===== src/rtl/logic_pkg.sv =====
// ============================================================================
// Module : logic_pkg
// Brief  : Shared op codes and FSM state encodings for the serial logic unit.
// Rev    : 1.0
// ============================================================================
`default_nettype none

package logic_pkg;

    localparam logic [2:0] OP_NOT  = 3'b000;
    localparam logic [2:0] OP_AND  = 3'b001;
    localparam logic [2:0] OP_OR   = 3'b010;
    localparam logic [2:0] OP_XOR  = 3'b011;
    localparam logic [2:0] OP_NAND = 3'b100;
    localparam logic [2:0] OP_NOR  = 3'b101;
    localparam logic [2:0] OP_XNOR = 3'b110;
    localparam logic [2:0] OP_PASS = 3'b111;

    typedef logic [1:0] state_t;

    localparam state_t IDLE = 2'd0;
    localparam state_t RUN  = 2'd1;
    localparam state_t DONE = 2'd2;

endpackage

`default_nettype wire


===== src/rtl/logic_slice.sv =====
// ============================================================================
// Module : logic_slice
// Brief  : Combinational SLICE-bit, eight-operation gate slice.
// Rev    : 1.0
// ============================================================================
`default_nettype none

module logic_slice
    import logic_pkg::*;
#(
    parameter int SLICE = 8
) (
    input  logic [2:0]       op,
    input  logic [SLICE-1:0] a_slice,
    input  logic [SLICE-1:0] b_slice,
    output logic [SLICE-1:0] y_slice
);

    always_comb begin
        y_slice = a_slice;
        case (op)
            OP_NOT:  y_slice = ~a_slice;
            OP_AND:  y_slice = a_slice & b_slice;
            OP_OR:   y_slice = a_slice | b_slice;
            OP_XOR:  y_slice = a_slice ^ b_slice;
            OP_NAND: y_slice = ~(a_slice & b_slice);
            OP_NOR:  y_slice = ~(a_slice | b_slice);
            OP_XNOR: y_slice = ~(a_slice ^ b_slice);
            OP_PASS: y_slice = a_slice;
            default: y_slice = a_slice;
        endcase
    end

endmodule

`default_nettype wire


===== src/rtl/bitwise_logic_serial.sv =====
// ============================================================================
// Module : bitwise_logic_serial
// Brief  : WIDTH-bit logic unit evaluating SLICE bits per cycle, start/busy/done.
// Rev    : 1.0
// ============================================================================
`default_nettype none

module bitwise_logic_serial
    import logic_pkg::*;
#(
    parameter int WIDTH = 32,
    parameter int SLICE = 8
) (
    input  logic             clk,
    input  logic             rst_n,
    input  logic             start,
    input  logic [2:0]       op,
    input  logic [WIDTH-1:0] a,
    input  logic [WIDTH-1:0] b,
    output logic             busy,
    output logic             done,
    output logic [WIDTH-1:0] result
);

    localparam int c_nslice = WIDTH / SLICE;
    localparam int c_cnt_w  = (c_nslice > 1) ? $clog2(c_nslice) : 1;
    localparam logic [c_cnt_w-1:0] c_last_idx = c_cnt_w'(c_nslice - 1);

    generate
        if (WIDTH % SLICE != 0) begin : g_width_check
            $error("bitwise_logic_serial: WIDTH must be a multiple of SLICE");
        end
    endgenerate

    state_t             r_state;
    logic [c_cnt_w-1:0] r_idx;
    logic [2:0]         r_op;
    logic [WIDTH-1:0]   r_a;
    logic [WIDTH-1:0]   r_b;
    logic [WIDTH-1:0]   r_result;

    logic [SLICE-1:0]   w_a_slice;
    logic [SLICE-1:0]   w_b_slice;
    logic [SLICE-1:0]   w_y_slice;

    assign w_a_slice = r_a[int'(r_idx) * SLICE +: SLICE];
    assign w_b_slice = r_b[int'(r_idx) * SLICE +: SLICE];

    // One shared gate slice walks across the latched word
    logic_slice #(
        .SLICE (SLICE)
    ) u_slice (
        .op      (r_op),
        .a_slice (w_a_slice),
        .b_slice (w_b_slice),
        .y_slice (w_y_slice)
    );

    always_ff @(posedge clk or negedge rst_n) begin
        if (!rst_n) begin
            r_state  <= IDLE;
            r_idx    <= '0;
            r_op     <= OP_NOT;
            r_a      <= '0;
            r_b      <= '0;
            r_result <= '0;
        end else begin
            case (r_state)
                IDLE: begin
                    if (start) begin
                        r_op     <= op;
                        r_a      <= a;
                        r_b      <= b;
                        r_idx    <= '0;
                        r_result <= '0;
                        r_state  <= RUN;
                    end
                end
                RUN: begin
                    r_result[int'(r_idx) * SLICE +: SLICE] <= w_y_slice;
                    // Counter parks on the last slice rather than wrapping
                    if (r_idx == c_last_idx) begin
                        r_state <= DONE;
                    end else begin
                        r_idx <= r_idx + c_cnt_w'(1);
                    end
                end
                DONE: begin
                    r_state <= IDLE;
                end
                default: begin
                    r_state <= IDLE;
                end
            endcase
        end
    end

    assign busy   = (r_state == RUN);
    assign done   = (r_state == DONE);
    assign result = r_result;

endmodule

`default_nettype wire

===== config.mk =====
export PLATFORM = ihp-sg13g2
export DESIGN_NAME = bitwise_logic_serial
export DESIGN_NICKNAME = d
export VERILOG_FILES = /design/src/rtl/logic_pkg.sv /design/src/rtl/logic_slice.sv /design/src/rtl/bitwise_logic_serial.sv
export SDC_FILE = /design/constraint.sdc
export NUM_CORES = 1
export LEC_CHECK = 0
export ABC_AREA = 1
export ABC_CLOCK_PERIOD_IN_PS = 1300
export BUFFER_PORTS_ARGS = -buffer_cell sg13g2_buf_2
export CAP_MARGIN = 20
export CORE_ASPECT_RATIO = 1.4
export CORE_MARGIN = 24
export CORE_UTILIZATION = 51
export CTS_CLUSTER_DIAMETER = 200
export CTS_CLUSTER_SIZE = 8
export DETAILED_ROUTE_END_ITERATION = 6
export HOLD_SLACK_MARGIN = 0.15
export PLACE_DENSITY = 0.9
export SKIP_LAST_GASP = 1
export SLEW_MARGIN = 25
export SYNTH_ARGS = -nofsm -noshare
export SYNTH_HDL_FRONTEND = slang
export SYNTH_SLANG_ARGS = --single-unit

===== constraint.sdc =====
create_clock -name clk -period 1.3 [get_ports clk]
set_clock_uncertainty 0.1 [all_clocks]
set_input_delay 0.065 -clock clk [delete_from_list [all_inputs] [get_ports clk]]
set_output_delay 0.065 -clock clk [all_outputs]
set_load 0.05 [all_outputs]

==> out/metrics.cfg, run 1 <==
[status]
status=finished with violations
violations=max-fanout violations, negative setup slack

[critical_path]
crit_buf_inv=2
critical_path_class=reg -> reg
cp-end-kind=register
cp_slowest_stage_delay_ns=0.22
cp.arrival_ns=1.57
crit_fanout=7
cp-start-kind=register
cp.required_ns=1.38
path_delay_family=simple AND/OR/NAND/NOR gates
reg2reg_to=result[8]
slowest_stage=dfrbpq_2
reg2reg_from=r_idx[0]
crit_chain=nor2_2 > buf_8 > nand2_2 > nand2_2 > inv_2 > nand2_2 > nand2_2 > nand3_1 > nand2_1 > nor2b_2 > nand2_2 > nand2_2 > nand2_2
reg2reg_depth=13
rrSetupSlack_ns=-0.18
crit_top_cell=nand2_2

[synthesis]
seq_area_frac_synth_pct=49.3
synth_cells=680
synth_comb_area_leader=simple AND/OR/NAND/NOR gates
yosysUniqueCellTypes=23
synth_compound_area_share_pct=4.78
ys_seq_elements=103
syn_nets=750
yosys_warnings=1
syn_area_um2=10200
avgSynthCellArea_um2=15.1
synthMuxAreaShare_pct=7.09
synth_xor_area_share_pct=0
synth_simple_gate_area_share_pct=32.7

[die]
num_tap_cells=0
num_rows=43
initial_core_util_pct=52.7
ios=104
core_um2=19400
dieArea_um2=36200
die_h_um=216
die_w_um=168

[cells_and_area]
instances_no_fill=934
final_common_cell=nand2_1
diodes=0
nets=997
final_layout_size_suffix_gt1_share_pct=36.7
final_cell_mix=nand2_1, buf_2, nand2_2
area_growth_syn_to_layout_pct=38.7

[global_routing]
grt_pass1_vias=5666
antenna_found_initial=0
grt.busiest_layer=Metal2
grt_max_degree=17
track_usage_pct=10.1
grtUsagemetal3_pct=13.0
grtUsagemetal2_pct=27.3
gr-total-overflow=0
grt_pass1_wl_um=40500
gr-usage-metal4_pct=2.12

[timing]
setup_ws_ns=-0.182
slew_headroom_pct=84.2
tns_ns=-4.36
min_period_ns=1.48
drv_fanout=1
fmax_mhz=675
fin_hold_ws_ns=0.193
finalSetupViolCount=32
finalMaxSlewViolations=0
rsz0062_at_grt=yes
post-route-period-util_pct=114
worstMarginPinSlew_ns=0.396
hold_viol=0

[worst_hold_path]
whs_endpoint=result[28]
worstHoldPathCells=2
hp-class=reg -> reg
hold_start=result[28]

[detailed_routing]
drt-initial-drc-count=466
dr.pass1.iters=5
vias=5892
finalWirelength_um=27900
drcViolationCount=0
viasPerCell=6.31
wire_per_inst_um=29.9
postRouteAntennaNets=0

[clock_tree]
clk_pin_slew_worst_paths_ns=0.03
htree_levels=4
cts_root_buffer=buf_8
clockBufferDepth=2
clock-sinks=103
clock_latency_ns=0.30
cts_buffers=17
cts_tree=done

[pwr]
p_leak_nw=477
power_density_nw_per_um2=1310
ir_drop_mv=21.1

[placed_design]
gp_congestion=0.530
dp_cells=834
port_buffers=103
dp_hpwl_um=17400

[run]
cap_viol_max_count=0

[worst max path at each step]
stage	from	to	depth (start not counted)
global placement	r_idx[1]	result[3]	12
global route	r_idx[0]	result[8]	13
detailed placement	r_idx[1]	result[3]	13
floorplan	r_state[1]	result[16]	8
finish	r_idx[0]	result[8]	13
CTS	r_idx[0]	result[22]	13
[layout make-up]
type | count | area (µm²)
Timing Repair Buffer | 260 | 3150
Multi-Input combinational cell | 496 | 4920
Clock inverter | 9 | 49.0
Sequential cell | 103 | 5050
Fill cell | 754 | 5220
Inverter | 49 | 294
Clock buffer | 17 | 749
[flip-flops by register name (all words and copies together) (netlist names)]
name     cells
r_op         3
r_state      2
result      32
r_a         32
r_idx        2
r_b         32
[synthesized netlist by cell type, drive strengths merged]
cell type / instances / share of area (%)
or2: 1 / 0.089
nor3: 21 / 2.1
dfrbpq: 103 / 49
nand3: 37 / 3.3
nand2b: 16 / 1.4
nor2b: 8 / 0.74
a21oi: 9 / 0.80
o21ai: 45 / 4.0
inv: 49 / 2.8
mux2: 40 / 7.1
nor2: 80 / 5.8
nand2: 238 / 19
and3: 1 / 0.12
buf: 32 / 3.4
[report_power, final]
| group | internal (mW) | switching, mW |
|---|---|---|
| Sequential | 6.30 | 0.670 |
| Combinational | 3.47 | 5.26 |
| Clock | 1.86 | 0.989 |
[layer usage]
metal,wire length [µm],up-vias
Metal1,-,2743
Metal2,14400,2737
Metal3,10300,405
Metal4,3100,7
Metal5,54,-
[cells by family (layout without fill, tap and decap cells)]
kind of cell | Yosys count | count (layout)
AO/OA/AOI/OAI | 54 | 54
buffers and inverters | 81 | 335
flip-flops | 103 | 103
multiplexers | 40 | 40
AND/OR/NAND/NOR | 402 | 402
[worst register-to-register path, stage delays in order, from the launching register on]
cell and delay [ns]:
dfrbpq_2 0.22, nor2_2 0.18, buf_8 0.14, nand2_2 0.06
nand2_2 0.05, inv_2 0.04, nand2_2 0.05, nand2_2 0.08
nand3_1 0.07, nand2_1 0.08, nor2b_2 0.07, nand2_2 0.13
nand2_2 0.05, nand2_2 0.05
[repair_timing]
action                     in CTS  in global routing
gates resized for setup        56                 51
setup buffers                   2                  3
hold buffers                   69                  0
setup endpoints to repair      32                 32
gates cloned                    0                  0
hold endpoints to repair       85                  0
pin swaps                      14                 26
[metrics by stage]
| step | total power [mW] | area, µm² | setup WS, ns | util (%) |
|---|---|---|---|---|
| global placement | 13.8 | 11800 | -0.0928 | 60.7 |
| detailed placement | 14.1 | 11800 | -0.122 | 60.7 |
| CTS | 17.5 | 14000 | -0.0653 | 71.9 |
| finish | 18.6 | 14200 | -0.182 | 73.1 |
| floorplan | 11.9 | 10200 | 0.0170 | - |
| global route | 19.4 | 14200 | -0.247 | 73.1 |
Power figures use the tool's default switching activity.
==> run 2: changes to the inputs <==
--- a/config.mk
+++ b/config.mk
@@ -21,4 +21,5 @@
 export SLEW_MARGIN = 25
 export SYNTH_ARGS = -nofsm -noshare
 export SYNTH_HDL_FRONTEND = slang
+export SYNTH_HIERARCHICAL = 1
 export SYNTH_SLANG_ARGS = --single-unit
==> run 2 against run 1 <==
Compared with the run above:
- the flow still finishes with violations (max-fanout violations, negative setup slack)
- first-iteration DRC count rose by 29%
- combinational power fell by 15%
- synthesized cell count rose by 1.3%
- sequential power fell by 2%
- die area fell by 3.4%
- total power fell by 7.6%
- global-route usage fell by 0.15 points
- count of clock-buffer cells in the layout did not move
- register-to-register slack got worse by 0.22 ns
- worst setup slack got worse by 0.22 ns
- critical endpoint is now result[12]
- largest power group unchanged
==> out/metrics.cfg, run 2 <==
[die]
core_um2=18500
num_rows=42
ios=104
num_tap_cells=0
die_w_um=165
initial_core_util_pct=52.8
dieArea_um2=34900
die_h_um=212

[critical_path]
critical_path_class=reg -> reg
crit_chain=buf_8 > buf_1 > o21ai_1 > o21ai_1 > buf_2 > nand2_2 > inv_1 > nand2_1 > nand2_1 > nor2_2 > nand3_1 > buf_4 > nand2_1 > o21ai_1
reg2reg_to=result[12]
cp_slowest_stage_delay_ns=0.24
rrSetupSlack_ns=-0.40
startpoint=r_idx[0]
slowest_stage=dfrbpq_2
cp-start-kind=register
reg2reg_depth=14
crit_fanout=4
cp.arrival_ns=1.77
reg2reg_from=r_idx[0]
cp.required_ns=1.37
cp-end-kind=register

[synthesis]
yosysUniqueCellTypes=20
synth.most_common_cell=nand2_1
seq_area_frac_synth_pct=51.6
syn_nets=759
avgSynthCellArea_um2=14.2
synthTopCellsByArea=dfrbpq_1, nand2_1, o21ai_1, inv_1, nand3_1
syn_area_um2=9770
ys_seq_elements=103
yosys_warnings=4
synth_area_leader_cell=dfrbpq_1
synth_commonest_cells=nand2_1, o21ai_1, inv_1
synth_flop_cell=dfrbpq_1
synth_cells=689
netlist.area_leader.share_pct=51.6

[global_routing]
grt_pass1_vias=5575
gr-total-overflow=0
grt_max_degree=17
track_usage_pct=9.94
grt_pass1_wl_um=38900
antenna_found_initial=0

[cells_and_area]
area_growth_syn_to_layout_pct=40.4
final_layout_size_suffix_gt1_share_pct=25.4
multi_input_area_um2=3810
diodes=0
final_cell_mix=nand2_1, buf_2, o21ai_1
utilization_pct=74.1
final_common_cell=nand2_1
n_fill_cell=718
regArea_um2=5050
nets=1060

[timing]
hold_viol=0
finalMaxSlewViolations=0
slew_headroom_pct=85.0
post-route-period-util_pct=131
drv_fanout=1
fmax_mhz=587
finalSetupViolCount=33
worstMarginPinSlew_ns=0.375
min_period_ns=1.70
setup_ws_ns=-0.402
rsz0062_at_grt=yes

[placed_design]
gp_congestion=0.522
dp_hpwl_um=16600
port_buffers=103
place_ws_ns=-0.297

[detailed_routing]
vias=6171
drcViolationCount=0
finalWirelength_um=28100
postRouteAntennaNets=0
viasPerCell=6.19
wire_per_inst_um=28.2
dr.pass1.iters=5
drt-initial-drc-count=599

[clock_tree]
clk_pin_slew_worst_paths_ns=0.03
cts_tree=done
htree_levels=4
cts_root_buffer=buf_8
clockBufferDepth=2
cts_buffers=17
clock_latency_ns=0.31
clock-sinks=103

[worst_hold_path]
hold_start=r_b[27]
worstHoldPathCells=2
hp-class=reg -> reg
whs_endpoint=r_b[27]

[run]
cap_viol_max_count=0

[pwr]
p_leak_nw=440
power_density_nw_per_um2=1250
ir_drop_mv=16.4

[status]
violations=max-fanout violations, negative setup slack
status=finished with violations

==> run 2: timing repair <==
action,in CTS,in global routing
endpoints found under the hold margin,93,0
gates resized for setup,8,76
hold buffers,73,0
setup buffers,11,34
endpoints found under the setup margin,33,41
pin swaps,10,38
==> run 2: area by class of cell <==
type	instances	area share (%)
clock inverter	9	0.357
timing repair buffer	314	24.7
clock buffer	17	5.46
sequential	103	36.8
inverter	116	4.88
multi-input combinational	438	27.8
==> run 2: cells by family after synthesis <==
logic type | Yosys count | share of synthesized area (%)
xor gates and xnor gates | 4 | 0.594
AOI/OAI and AO/OA | 137 | 13.0
and+or+nand+nor | 297 | 23.6
buffers and inverters | 148 | 11.2
DFF | 103 | 51.6
==> run 2: metal layers <==
| metal | GRT usage [%] | wire [µm] |
|---|---|---|
| Metal4 | 1.28 | 3920 |
| Metal5 | 0 | 28 |
| Metal3 | 12.9 | 10200 |
| Metal2 | 27.2 | 13900 |
==> run 2: worst max-delay path by stage <==
stage,to,slack (ns),cells past startpoint
after global routing,result[20],-0.48,14
after detailed placement,result[20],-0.30,11
after CTS,result[1],-0.16,14
after global placement,result[20],-0.20,11
final,result[12],-0.40,14
after floorplan,result[21],-0.07,11
==> run 2: where the power goes <==
group | total (mW) | switching (mW) | internal [mW]
Clock | 2.84 | 0.972 | 1.86
Combinational | 7.45 | 4.54 | 2.91
Sequential | 6.84 | 0.657 | 6.19
==> run 2: per-stage QoR <==
stage	power (mW)	area, µm²	cells	hold slack (ns)	setup TNS [ns]
5_1_grt	17.9	13700	997	0.169	-11.43
3_5_place_dp	12.4	11100	863	0.140	-5.43
4_1_cts	15.8	13300	973	0.193	-3.61
6_report	17.1	13700	997	0.193	-8.66
3_3_place_gp	12.2	11100	859	0.140	-3.87
2_1_floorplan	10.5	9800	689	0.0620	-0.789
==> run 2: critical path: cells and delay by family, from the launching register on <==
kind / cells / cell delay, ns
AO/OA/AOI/OAI: 3 / 0.32
buffers and inverters: 5 / 0.52
flip-flops: 1 / 0.24
AND/OR/NAND/NOR: 6 / 0.39
==> run 3: changes to the inputs <==
--- a/config.mk
+++ b/config.mk
@@ -7,16 +7,16 @@
 export LEC_CHECK = 0
 export ABC_AREA = 1
 export ABC_CLOCK_PERIOD_IN_PS = 1300
-export BUFFER_PORTS_ARGS = -buffer_cell sg13g2_buf_2
 export CAP_MARGIN = 20
 export CORE_ASPECT_RATIO = 1.4
 export CORE_MARGIN = 24
-export CORE_UTILIZATION = 51
+export CORE_UTILIZATION = 53
 export CTS_CLUSTER_DIAMETER = 200
 export CTS_CLUSTER_SIZE = 8
 export DETAILED_ROUTE_END_ITERATION = 6
+export DONT_BUFFER_PORTS = 1
 export HOLD_SLACK_MARGIN = 0.15
-export PLACE_DENSITY = 0.9
+export PLACE_DENSITY = 0.86
 export SKIP_LAST_GASP = 1
 export SLEW_MARGIN = 25
 export SYNTH_ARGS = -nofsm -noshare
==> run 3 against run 2 <==
Compared with the run above:
- the run ends with negative hold slack, max-fanout violations, negative setup slack unresolved
- wire length increased by 10%
- via count up 1.6%
- clock power about the same
- combinational power decreased by 7.8%
- total power barely moved
- register-to-register slack improved by 0.03 ns
- highest routed layer unchanged
- worst setup slack gained 0.031 ns
- sequential share of layout area increased by 1.3 points
- count of clock-buffer cells in the layout stayed put
- non-clock buffer count down 90
- critical path type unchanged
- critical path depth shrank 1
==> out/metrics.cfg, run 3 (synthesis gave the netlist of run 2 again) <==
[global_routing]
antenna_found_initial=0
track_usage_pct=11.1
grt_pass1_vias=5564
gr-total-overflow=0
grt_pass1_wl_um=41800
grt_max_degree=104

[placed_design]
dp_hpwl_um=15800
port_buffers=0
gp_congestion=0.536
place_area_um2=10000

[clock_tree]
cts_tree=done
clock_latency_ns=0.30
cts_root_buffer=buf_8
clk_pin_slew_worst_paths_ns=0.03
htree_levels=4
cts_buffers=17
clock-sinks=103
clockBufferDepth=2

[die]
dieArea_um2=34000
core_um2=17800
die_h_um=209
ios=104
die_w_um=163
initial_core_util_pct=55.0
num_rows=41
num_tap_cells=0

[timing]
finalSetupViolCount=36
drv_fanout=1
fmax_mhz=598
min_period_ns=1.67
post-route-period-util_pct=129
finalMaxSlewViolations=0
hold_viol=103
slew_headroom_pct=81.8
fin_hold_ws_ns=-0.231
rsz0062_at_grt=yes
setup_ws_ns=-0.371
worstMarginPinSlew_ns=0.455

[detailed_routing]
drt-metal2-wl_um=14400
wire_per_inst_um=34.1
wl_metal3_um=11300
wl_metal4_um=5110
dr.pass1.iters=5
drcViolationCount=0
finalWirelength_um=30900
postRouteAntennaNets=0
viasPerCell=6.92
vias=6272
drt-initial-drc-count=746

[status]
status=finished with violations
violations=negative hold slack, max-fanout violations, negative setup slack

[critical_path]
cp.arrival_ns=1.74
crit_chain=buf_1 > buf_4 > o21ai_1 > o21ai_1 > inv_1 > nand2_2 > nand2_2 > nor2_1 > nor2_1 > nand3_1 > buf_4 > nand2_1 > o21ai_1
crit_fanout=8
cp-start-kind=register
critical_path_class=reg -> reg
cp_slowest_stage_delay_ns=0.22
crit_top_cell=o21ai_1
slowest_stage=dfrbpq_2
startpoint=r_idx[1]
reg2reg_from=r_idx[1]
cp-end-kind=register
cp.required_ns=1.37

[run]
cap_viol_max_count=0

[cells_and_area]
final_common_cell=nand2_1
area_growth_syn_to_layout_pct=35.7
diodes=0
nets=970
final_layout_size_suffix_gt1_share_pct=14.8
design_area_um2=13300
final_cell_mix=nand2_1, inv_1, o21ai_1

[pwr]
power_density_nw_per_um2=1290
power.total_mw=17.1
ir_drop_mv=42.3
p_leak_nw=434

[worst_hold_path]
hp-class=in -> async

## run 3: cell types whose count changed in the layout (fill, tap and decap cells not counted), sizes merged
| cell | delta |
|---|---|
| buf | -135 |
| dlygate4sd3 | +45 |
## run 3: report_power, final
group	total (mW)	switching, mW	internal [mW]
Combinational	6.87	4.22	2.65
Clock	2.86	0.998	1.86
Sequential	7.40	1.21	6.19
Total	17.1	6.43	10.7
## run 3: path summary, 6_finish.rpt
path / endpoint / slack [ns] / cells after the start
max: result[6] / -0.37 / 13
min: r_b[17] / -0.23 / 0
max reg2reg: result[6] / -0.37 / 13
min reg2reg: r_b[21] / 0.20 / 2
max in group asynchronous: result[25] / 1.23 / 0
min in group clk: r_b[11] / 0.17 / 3
## run 3: per-stage QoR
stage	setup slack (ns)	TNS (ns)	hold slack [ns]	std cells	utilization (%)
floorplan	-0.0669	-0.789	0.0620	689	-
global placement	-0.290	-5.17	0.0779	737	56.5
detailed placement	-0.337	-7.08	0.0788	737	56.5
CTS	-0.210	-5.46	-0.209	892	72.8
global route	-0.437	-12.94	-0.211	907	74.6
finish	-0.371	-10.33	-0.231	907	74.6
## run 3: timing repair
item,in CTS,in global routing
pin swaps,17,36
hold endpoints to repair,173,104
resized for setup,21,55
endpoints found under the setup margin,32,52
hold buffers,116,1
setup buffers,13,18
## run 3: layer usage
metal	track usage, %	share of wire [%]	vias up
Metal3	14.4	37	648
Metal1	-	-	2679
Metal2	30.6	47	2934
Metal5	0	0.14	-
Metal4	1.70	17	11
## run 3: final cells by class
type | instances | area, µm²
flip-flops and latches | 103 | 5050
fillers | 603 | 4520
multi-input cells | 438 | 3810
repair buffers | 224 | 2950
clock buffers | 17 | 749
inverters | 116 | 657
clock inverters | 9 | 49.0
## run 3: critical path, delay by kind of cell, from the launching register on
family          cells  cell delay (ns)
buf+inv             4             0.43
simple gates        6             0.43
compound gates      3             0.35
flops               1             0.22
